**config.mk**
```make
export PLATFORM = ihp-sg13g2
export DESIGN_NAME = cpu_seq_ctrl_flat
export DESIGN_NICKNAME = d
export VERILOG_FILES = /design/src/rtl/cpu_seq_ctrl_if.sv /design/src/rtl/cpu_seq_ctrl.sv /design/src/flat_wrapper.sv
export SDC_FILE = /design/constraint.sdc
export NUM_CORES = 1
export LEC_CHECK = 0
export ABC_AREA = 1
export BUFFER_PORTS_ARGS = -buffer_cell sg13g2_buf_2
export CORE_AREA = 20 20 83 86
export DETAILED_ROUTE_END_ITERATION = 10
export DIE_AREA = 0 0 103 106
export SYNTH_ARGS = -nofsm -noshare
export SYNTH_HDL_FRONTEND = slang
export SYNTH_SLANG_ARGS = --single-unit
```
**constraint.sdc**
```tcl
create_clock -name clk -period 3.1 [get_ports clk]
set_input_delay 0.155 -clock clk [delete_from_list [all_inputs] [get_ports clk]]
set_output_delay 0.155 -clock clk [all_outputs]
set_load 0.01 [all_outputs]
```
**src/rtl/cpu_seq_ctrl_if.sv**
```systemverilog
// Control bundle between the sequencer (master) and the CPU datapath (slave).
// Strobes and the retired count flow to the datapath; run/opcode/zero flow back.
interface cpu_seq_ctrl_if #(
  parameter int OP_W  = 3,
  parameter int CNT_W = 8
);
  logic             run;
  logic [OP_W-1:0]  opcode;
  logic             zero;
  logic             pc_inc;
  logic             pc_load;
  logic             ir_load;
  logic             addr_sel;
  logic             mem_we;
  logic             rf_we;
  logic             wb_sel;
  logic [1:0]       alu_op;
  logic             halted;
  logic [CNT_W-1:0] retired;

  modport master (
    input  run, opcode, zero,
    output pc_inc, pc_load, ir_load, addr_sel, mem_we, rf_we, wb_sel,
           alu_op, halted, retired
  );

  modport slave (
    output run, opcode, zero,
    input  pc_inc, pc_load, ir_load, addr_sel, mem_we, rf_we, wb_sel,
           alu_op, halted, retired
  );
endinterface

```
**src/rtl/cpu_seq_ctrl.sv**
```systemverilog
// Multi-cycle fetch/decode/execute sequencer for the 8-word x 9-bit CPU.
// Retires one instruction at a time, counts retirements, and parks in S_HALT.
module cpu_seq_ctrl #(
  parameter int OP_W  = 3,
  parameter int CNT_W = 8
) (
  input  logic              clk,
  input  logic              reset,
  cpu_seq_ctrl_if.master    bus
);

  localparam logic [OP_W-1:0] OP_ADD  = OP_W'(2);
  localparam logic [OP_W-1:0] OP_SUB  = OP_W'(3);
  localparam logic [OP_W-1:0] OP_LDR  = OP_W'(4);
  localparam logic [OP_W-1:0] OP_BZ   = OP_W'(5);
  localparam logic [OP_W-1:0] OP_STR  = OP_W'(6);
  localparam logic [OP_W-1:0] OP_HALT = OP_W'(7);

  typedef enum logic [2:0] {
    S_FETCH  = 3'd0,
    S_LOADIR = 3'd1,
    S_DECODE = 3'd2,
    S_ALU    = 3'd3,
    S_MEMRD  = 3'd4,
    S_WBMEM  = 3'd5,
    S_MEMWR  = 3'd6,
    S_HALT   = 3'd7
  } state_t;

  state_t           state_q, state_d;
  logic             retire;
  logic [CNT_W-1:0] retired_q;

  function automatic logic [CNT_W-1:0] sat_inc(input logic [CNT_W-1:0] v);
    return (&v) ? v : v + {{(CNT_W-1){1'b0}}, 1'b1};
  endfunction

  // State register
  always_ff @(posedge clk or negedge reset) begin
    if (!reset) state_q <= S_FETCH;
    else        state_q <= state_d;
  end

  // Next state and retire event
  always_comb begin
    state_d = S_FETCH;
    retire  = 1'b0;
    case (state_q)
      S_FETCH:  state_d = bus.run ? S_LOADIR : S_FETCH;
      S_LOADIR: state_d = S_DECODE;
      S_DECODE: begin
        case (bus.opcode)
          OP_ADD, OP_SUB: state_d = S_ALU;
          OP_LDR:         state_d = S_MEMRD;
          OP_STR:         state_d = S_MEMWR;
          OP_HALT: begin
            state_d = S_HALT;
            retire  = 1'b1;
          end
          default: begin
            state_d = S_FETCH;
            retire  = 1'b1;
          end
        endcase
      end
      S_ALU: begin
        state_d = S_FETCH;
        retire  = 1'b1;
      end
      S_MEMRD:  state_d = S_WBMEM;
      S_WBMEM, S_MEMWR: begin
        state_d = S_FETCH;
        retire  = 1'b1;
      end
      S_HALT:   state_d = S_HALT;
      default:  state_d = S_FETCH;
    endcase
  end

  // Output decode; IR and zero are both registered, so pc_load stays glitch-free
  always_comb begin
    bus.pc_inc   = 1'b0;
    bus.pc_load  = 1'b0;
    bus.ir_load  = 1'b0;
    bus.addr_sel = 1'b0;
    bus.mem_we   = 1'b0;
    bus.rf_we    = 1'b0;
    bus.wb_sel   = 1'b0;
    bus.alu_op   = 2'b00;
    bus.halted   = 1'b0;
    case (state_q)
      S_LOADIR: begin
        bus.ir_load = 1'b1;
        bus.pc_inc  = 1'b1;
      end
      S_DECODE: bus.pc_load = (bus.opcode == OP_BZ) && bus.zero;
      S_ALU: begin
        bus.alu_op = (bus.opcode == OP_SUB) ? 2'b10 : 2'b01;
        bus.rf_we  = 1'b1;
      end
      S_MEMRD:  bus.addr_sel = 1'b1;
      S_WBMEM: begin
        bus.addr_sel = 1'b1;
        bus.rf_we    = 1'b1;
        bus.wb_sel   = 1'b1;
      end
      S_MEMWR: begin
        bus.addr_sel = 1'b1;
        bus.mem_we   = 1'b1;
      end
      S_HALT:   bus.halted = 1'b1;
      default: ;
    endcase
  end

  // Retired-instruction counter, saturating
  always_ff @(posedge clk or negedge reset) begin
    if (!reset)      retired_q <= '0;
    else if (retire) retired_q <= sat_inc(retired_q);
  end

  assign bus.retired = retired_q;

endmodule

```
**src/flat_wrapper.sv**
```systemverilog
// flat-port wrapper written by rule: the top's interface ports become plain ports
module cpu_seq_ctrl_flat 
#(
  parameter int OP_W  = 3,
  parameter int CNT_W = 8
)
  (clk, reset, bus_run, bus_opcode, bus_zero, bus_pc_inc, bus_pc_load, bus_ir_load, bus_addr_sel, bus_mem_we, bus_rf_we, bus_wb_sel, bus_alu_op, bus_halted, bus_retired);
  cpu_seq_ctrl_if #(.OP_W(OP_W), .CNT_W(CNT_W)) bus_i ();
  input  logic clk;
  input  logic reset;
  input wire logic [$bits(bus_i.run)-1:0] bus_run;
  input wire logic [$bits(bus_i.opcode)-1:0] bus_opcode;
  input wire logic [$bits(bus_i.zero)-1:0] bus_zero;
  output wire logic [$bits(bus_i.pc_inc)-1:0] bus_pc_inc;
  output wire logic [$bits(bus_i.pc_load)-1:0] bus_pc_load;
  output wire logic [$bits(bus_i.ir_load)-1:0] bus_ir_load;
  output wire logic [$bits(bus_i.addr_sel)-1:0] bus_addr_sel;
  output wire logic [$bits(bus_i.mem_we)-1:0] bus_mem_we;
  output wire logic [$bits(bus_i.rf_we)-1:0] bus_rf_we;
  output wire logic [$bits(bus_i.wb_sel)-1:0] bus_wb_sel;
  output wire logic [$bits(bus_i.alu_op)-1:0] bus_alu_op;
  output wire logic [$bits(bus_i.halted)-1:0] bus_halted;
  output wire logic [$bits(bus_i.retired)-1:0] bus_retired;
  assign bus_i.run = bus_run;
  assign bus_i.opcode = bus_opcode;
  assign bus_i.zero = bus_zero;
  assign bus_pc_inc = bus_i.pc_inc;
  assign bus_pc_load = bus_i.pc_load;
  assign bus_ir_load = bus_i.ir_load;
  assign bus_addr_sel = bus_i.addr_sel;
  assign bus_mem_we = bus_i.mem_we;
  assign bus_rf_we = bus_i.rf_we;
  assign bus_wb_sel = bus_i.wb_sel;
  assign bus_alu_op = bus_i.alu_op;
  assign bus_halted = bus_i.halted;
  assign bus_retired = bus_i.retired;
  cpu_seq_ctrl #(.OP_W(OP_W), .CNT_W(CNT_W)) u_core (.clk(clk), .reset(reset), .bus(bus_i));
endmodule
```
Word-level counts from Yosys, hierarchy flattened
Cells that the tools add are included.
{"block": "totals", "register_bits": 11, "inputBits": 7, "out_inout_bits": 18, "word_cells": 40}
{"block": "classes", "addsub": 1, "n_eq_ne": 13, "n_mux": 14, "n_bitwise": 1, "n_reduce_logical": 9}
{"op": "equality test 3 bit, second input constant", "n": 8}
{"op": "one-hot mux 3 bit (6 select lines)", "n": 1}
{"op": "equality test 3 x 2 -> 1 bit, second input constant", "n": 4}
{"op": "one-hot mux 3 bit (4 select lines)", "n": 1}
{"op": "two-way mux 1 bit", "n": 9}
{"op": "adder 8 x 1 -> 8 bit, second input constant", "n": 1}
{"op": "AND reduction 8 bit", "n": 1}
{"op": "OR reduction 3 bit", "n": 2}
{"op": "two-way mux 2 bit", "n": 2}
{"op": "OR reduction 2 bit", "n": 2}
{"op": "OR reduction 4 bit", "n": 1}
{"op": "equality test 3 x 1 -> 1 bit, second input constant", "n": 1}
{"op": "zero test 3 bit", "n": 1}
{"op": "one-hot mux 1 bit (2 select lines)", "n": 1}
{"op": "AND reduction 2 bit", "n": 1}
{"op": "logical AND 1 bit", "n": 1}
{"op": "NOT 1 bit", "n": 1}

Longest topological paths before layout
Gate-level depths: netlist of run 1.
{"block": "logic_depth", "word_depth": 5, "ltp_mapped": 8, "depth_no_buf": 8}

Worst setup path after synthesis of run 1
No wires, ideal clock.
{"block": "synth_timing", "path_type": "register to register", "from": "register u_core.retired_q[0] (netlist: u_core.bus.retired[0])", "to": "register u_core.retired_q[0] (netlist: u_core.bus.retired[0])", "setup_time_ps": 120, "t_arrival_ps": 937, "t_required_ps": 2980, "setup_slack_ps": 2043, "stages_incl_launch_ff": 6, "n_path_buf": 0, "synth_period_minus_slack_ps": 1057, "path_cell_list": "dfrbpq_1 nand3_1 nor3_2 nand4_1 nand3_1 nand2_1"}
{"block": "synth_between", "elab_chain_len": 3, "word_cells_on_any_way": 4, "cone_classes": "add/sub: 1; bitwise: 1; reduce/logical: 2"}
{"element": "from (decl)", "line": "cpu_seq_ctrl.sv:32", "rtl": "logic [CNT_W-1:0] retired_q;"}
{"element": "from (signal assigned)", "line": "cpu_seq_ctrl.sv:119", "rtl": "else if (retire) retired_q <= sat_inc(retired_q);"}
{"element": "parallel branches: the longest is 3 deep, another holds adder 8 x 1 -> 8 bit"}
Parallel ways; which one is timed is not known.
A chain may end at the register's enable or synchronous reset.

Final worst setup path of run 1
Same ends and word-level chain as after synthesis.

==> results of run 1 <==
[stage by stage]
stage / instances / power, mW
global placement: 117 / 0.478
floorplan: 92 / 0.404
finish: 121 / 0.529
detailed placement: 117 / 0.487
CTS: 121 / 0.535
global route: 121 / 0.569
[critical path, cell delays in order (launching register included)]
cell and delay (ns):
dfrbpq_1 0.25, nand3_1 0.24, nor3_2 0.17, nand4_1 0.31, nand3_1 0.09, nand2_1 0.07
[power breakdown]
group	internal, mW	switching (mW)
combinational	0.0797	0.112
clock	0.0203	0.0292
sequential	0.254	0.0328
[Yosys cell counts, drive strengths merged]
library cell  number  area share [%]
nand3             22              17
a21oi              4             3.0
nand2             19              12
dfrbpq            11              45
nand4              1            0.90
nor2b              2             1.5
xor2               1             1.2
nor4               1            0.90
nor2               6             3.6
o21ai              2             1.5
nor3               4             3.6
buf                1            0.60
inv               15             6.8
xnor2              2             2.4
or3                1             1.1
[cells in the final DEF (no fill, tap or decap), drive strengths merged, types with 2 or more instances in the layout]
cell type and n:
buf 29, nor2 6, nor3 4, nand3 22
nand2 19, o21ai 2, nor2b 2, inv 16
dfrbpq 11, xnor2 2, a21oi 4
[state kept, by name, indices dropped and copies added, names as in the netlist]
register and count:
u_core.bus.retired 8, u_core.state_q 3
[cell type report]
cell class | instances | area share, %
clock buffers | 3 | 1.86
clock inverters | 1 | 0.372
inverters | 15 | 5.58
multi-input cells | 65 | 39.5
flip-flops and latches | 11 | 36.8
repair buffers | 26 | 15.9
[final timing paths]
kind                                  startpoint               endpoint  slack, ns  depth (start not counted)
hold reg to reg            u_core.bus.retired[4]  u_core.bus.retired[4]       0.33                          2
setup reg to reg           u_core.bus.retired[0]  u_core.bus.retired[0]       1.86                          5
max in group asynchronous                  reset      u_core.state_q[0]       2.63                          2
hold / removal                     bus_opcode[2]      u_core.state_q[2]       0.18                          3
min in group asynchronous                  reset  u_core.bus.retired[5]       0.19                          1
setup / recovery           u_core.bus.retired[0]  u_core.bus.retired[0]       1.86                          5
[logic make-up after synthesis]
logic type / after synthesis / share of synthesized area (%)
compound gates: 6 / 4.51
xor+xnor: 3 / 3.61
buf+inv: 16 / 7.37
flops: 11 / 44.7
simple gates: 56 / 39.8
[routing by layer]
layer | wire length, µm | part of all wire, % | vias up | global-route usage [%]
Metal5 | 0 | 0 | - | 0
Metal4 | 78 | 3.1 | 0 | 0
Metal3 | 1340 | 53 | 14 | 6.09
Metal2 | 1110 | 44 | 299 | 8.05
Metal1 | - | - | 368 | -
==> metrics.yaml, run 1 <==
status: "completed"
overflow: 0
cts-root-buf: "buf_2"
timing.hold.ws_ns: 0.183
core_mm2: 0.00377
worst_slew_pin_slew_ns: 0.298
yosysWarnings: 1
multiInputGateArea_um2: 579
fin_area_mm2: 0.00146
setup_tns_ns: 0
cts_tree: "built"
seq_area_um2: 539
cts_made_buffers: 3
fin_ws_ns: 1.86
n_tap_cell: 0
htreeDepth: 1
ys_types: 17
powerDensity_mw_per_mm2: 361
yosysSeqAreaShare_pct: 44.7
via_per_inst: 5.63
max_slew_margin_pct: 88.1
crit_arrival_ns: 1.29
placementRows: 16
p_leak_nw: 148
ys_ff_latch: 11
fin_crit_sh_pct: 40.1
place.gp.congestion: 0.573
die_x_um: 103
grt_pass1_vias: 682
hold_violations: 0
clkSinkCount: 11
clockBufferDepth: 2
drv_cap: 0
dp_slack_ns: 1.88
fin_crit_ns: 1.24
holdBufCountCts: 0
syn_to_final_growth_pct: 21.4
fin_nets: 129
drive_gt1_share_pct: 24.0
ioPinCount: 25
irDropWorstVdd_v: 0.00715
grt_max_degree: 8
final_antenna_net_count: 0
syn_avg_cell_area_um2: 13.1
startpoint_type: "flop"
dr.pass1.iters: 4
drc: 0
final_max_slew_viol_count: 0
crit_type: "reg -> reg"
vias: 681
syn_area_mm2: 0.00121
dieArea_mm2: 0.0109
post-route-util_pct: 38.8
clkTransAtPathRegs_ns: 0.07
end_kind: "flop"
placed_cell_area_mm2: 0.00143
nFillCells: 254
worst-path-max-fanout: 6
cts_resized: 0
wl_um: 2530
track_usage_pct: 3.47
hpwlAfterDp_um: 2130
postCtsSetupBuffers: 0
io_buffers: 24
clock_latency_ns: 0.17
max_freq_ghz: 0.804
diodes: 0
grt_pass1_wl_um: 4070
hp-class: "in -> reg"
rsz0062_at_grt: "false"
synth_cells: 92
drt_iter0_drc: 48
drv_fanout: 0
worstPathRequired_ns: 3.15
finalSetupViolCount: 0
synth_nets: 99
wl_per_cell_um: 20.9
antenna_found_initial: 0
initial_core_util_pct: 32.0
fin_worst_skew_ns: 0.00767
dieHeight_um: 106
Power figures use the tool's default switching activity.
==> run 2: changes to the inputs <==
- ABC_AREA: 1 -> 0
- clock period: 3.1 -> 1.1 ns (I/O delays scaled with it)
==> metrics.yaml, run 2 <==
status: "completed"
multiInputGateArea_um2: 591
die_x_um: 103
cts_tree: "built"
reg2reg_slack_ns: 0.09
syn_avg_cell_area_um2: 15.0
reg2reg_from: "u_core.state_q[0]"
synthTopCellsByArea: "dfrbpq_1, mux2_1, nand2_1"
place.gp.congestion: 0.557
drive_gt1_share_pct: 25.9
clkPwrFrac_pct: 20.4
cts_made_buffers: 3
synth.most_common_cell: "dfrbpq_1"
dr.pass1.iters: 4
yosys.area.top_type_share_pct: 44.3
drv_cap: 0
rsz0062_at_grt: "false"
irDropWorstVdd_v: 0.00224
fin_worst_skew_ns: 0.000918
p_leak_nw: 149
core_mm2: 0.00377
powerDensity_mw_per_mm2: 452
post-route-util_pct: 39.1
drv_fanout: 0
yosysSeqAreaShare_pct: 44.3
grt_pass1_wl_um: 3870
ys_types: 23
yosysWarnings: 1
vias: 619
hpwlAfterDp_um: 2010
n_tap_cell: 0
ioPinCount: 25
seq_area_um2: 541
drc: 0
max_slew_margin_pct: 86.9
holdBufCountCts: 0
finalSetupViolCount: 0
grt_max_degree: 9
worstPathRequired_ns: 1.15
grt_pass1_vias: 634
placementRows: 16
fin_crit_ns: 1.01
seq_power_share_pct: 76.5
htreeDepth: 1
io_buffers: 24
fin_nets: 120
largest_register_ffs: 8
setup_tns_ns: 0
p_total_mw: 0.667
initial_core_util_pct: 32.3
synth_nets: 88
overflow: 0
ys_ff_latch: 11
diodes: 0
crit_type: "reg -> reg"
cts-root-buf: "buf_2"
max_freq_ghz: 0.986
clkTransAtPathRegs_ns: 0.06
placed_cell_area_mm2: 0.00143
mostFrequentLayoutCells: "buf_2, inv_1, dfrbpq_1"
swShare_pct: 13.6
crit_arrival_ns: 1.07
yosys-top-cells-count: "dfrbpq_1, inv_1, nand2_1"
regToRegEndpoint: "u_core.bus.retired[6]"
syn_to_final_growth_pct: 21.2
synth_flop_cell: "dfrbpq_1"
wl_um: 2440
p_switching_mw: 0.0910
antenna_found_initial: 0
worst_slew_pin_slew_ns: 0.329
hp-class: "in -> async"
startpoint_type: "flop"
rr_worst_depth: 4
nFillCells: 254
end_kind: "flop"
pwr-share-comb_pct: 3.1
timing.hold.ws_ns: 0.0994
synth_cells: 81
final_max_slew_viol_count: 0
clockBufferDepth: 2
final_antenna_net_count: 0
final_common_cell: "buf_2"
worst-path-max-fanout: 7
clock_latency_ns: 0.16
fin_crit_sh_pct: 92.2
netlist.top_cell.by_area: "dfrbpq_1"
dieArea_mm2: 0.0109
syn_area_mm2: 0.00122
fin_area_mm2: 0.00148
hold_violations: 0
track_usage_pct: 3.24
drt_iter0_drc: 15
via_per_inst: 5.53
wl_per_cell_um: 21.8
clkSinkCount: 11
internal_power_mw: 0.576
dieHeight_um: 106
## run 2: changes by cell type after synthesis, moves of 3 or more
cell,previous run,this run
nand3_1,22,5
nand2_1,18,8
and2_1,0,6
inv_1,15,9
a22oi_1,0,4
mux2_1,0,4
o21ai_1,2,6
nand4_1,1,4
## run 2: layout make-up
cell class,instances,share of cell area [%]
flip-flops and latches,11,36.7
clock inverters,1,0.369
clock buffers,3,1.85
inverters,9,3.32
multi-input cells,58,40.1
repair buffers,30,17.7
## run 2: timing repair
item                       4_1_cts  5_1_grt
setup buffers                    0        1
gates resized for setup          0        1
setup endpoints to repair        0        2
## run 2: layer usage
layer	wire length (µm)	vias up	share of wire (%)	global-route usage, %
Metal4	9	0	0.37	0
Metal2	1110	270	46	7.22
Metal3	1320	3	54	5.89
Metal1	-	346	-	-
Metal5	0	-	0	0
## run 2: critical path, stage by stage, from the launching register on
cell and delay (ns):
dfrbpq_1 0.26, nor2_1 0.08, o21ai_1 0.15, nand4_1 0.24, mux2_1 0.17
## run 2: cells by family (layout without fill, tap and decap cells)
logic type                count (synthesis)  in the layout  synth area share [%]
xor gates and xnor gates                  3              3                  3.58
buffers and inverters                    12             43                  7.15
and+or+nand+nor                          39             39                  29.5
DFF                                      11             11                  44.3
muxes                                     4              4                  5.96
AOI/OAI and AO/OA                        12             12                  9.53
## run 2: how the worst max path moves through the flow
stage	startpoint	to	slack [ns]	cells after the start
final	u_core.state_q[0]	u_core.bus.retired[6]	0.09	4
after floorplan	u_core.bus.retired[0]	u_core.bus.retired[0]	0.20	4
after global routing	u_core.state_q[0]	u_core.bus.retired[6]	0.002	4
after detailed placement	bus_opcode[2]	u_core.bus.retired[6]	0.09	5
after global placement	bus_opcode[1]	u_core.bus.retired[6]	0.14	5
after CTS	u_core.state_q[2]	bus_alu_op[1]	0.06	4
## run 2: stage by stage
stage          instances  setup WS [ns]
2_1_floorplan         81          0.195
3_3_place_gp         107          0.141
3_5_place_dp         107         0.0917
4_1_cts              111         0.0562
5_1_grt              112        0.00189
6_report             112         0.0854
## run 2: power by group through the flow
stage,Combinational [mW],Sequential [mW],Clock [mW]
detailed placement,0.0205,0.519,0
global route,0.0229,0.508,0.157
CTS,0.0205,0.509,0.144
global placement,0.0196,0.519,0
floorplan,0.00491,0.519,0
finish,0.0205,0.510,0.136
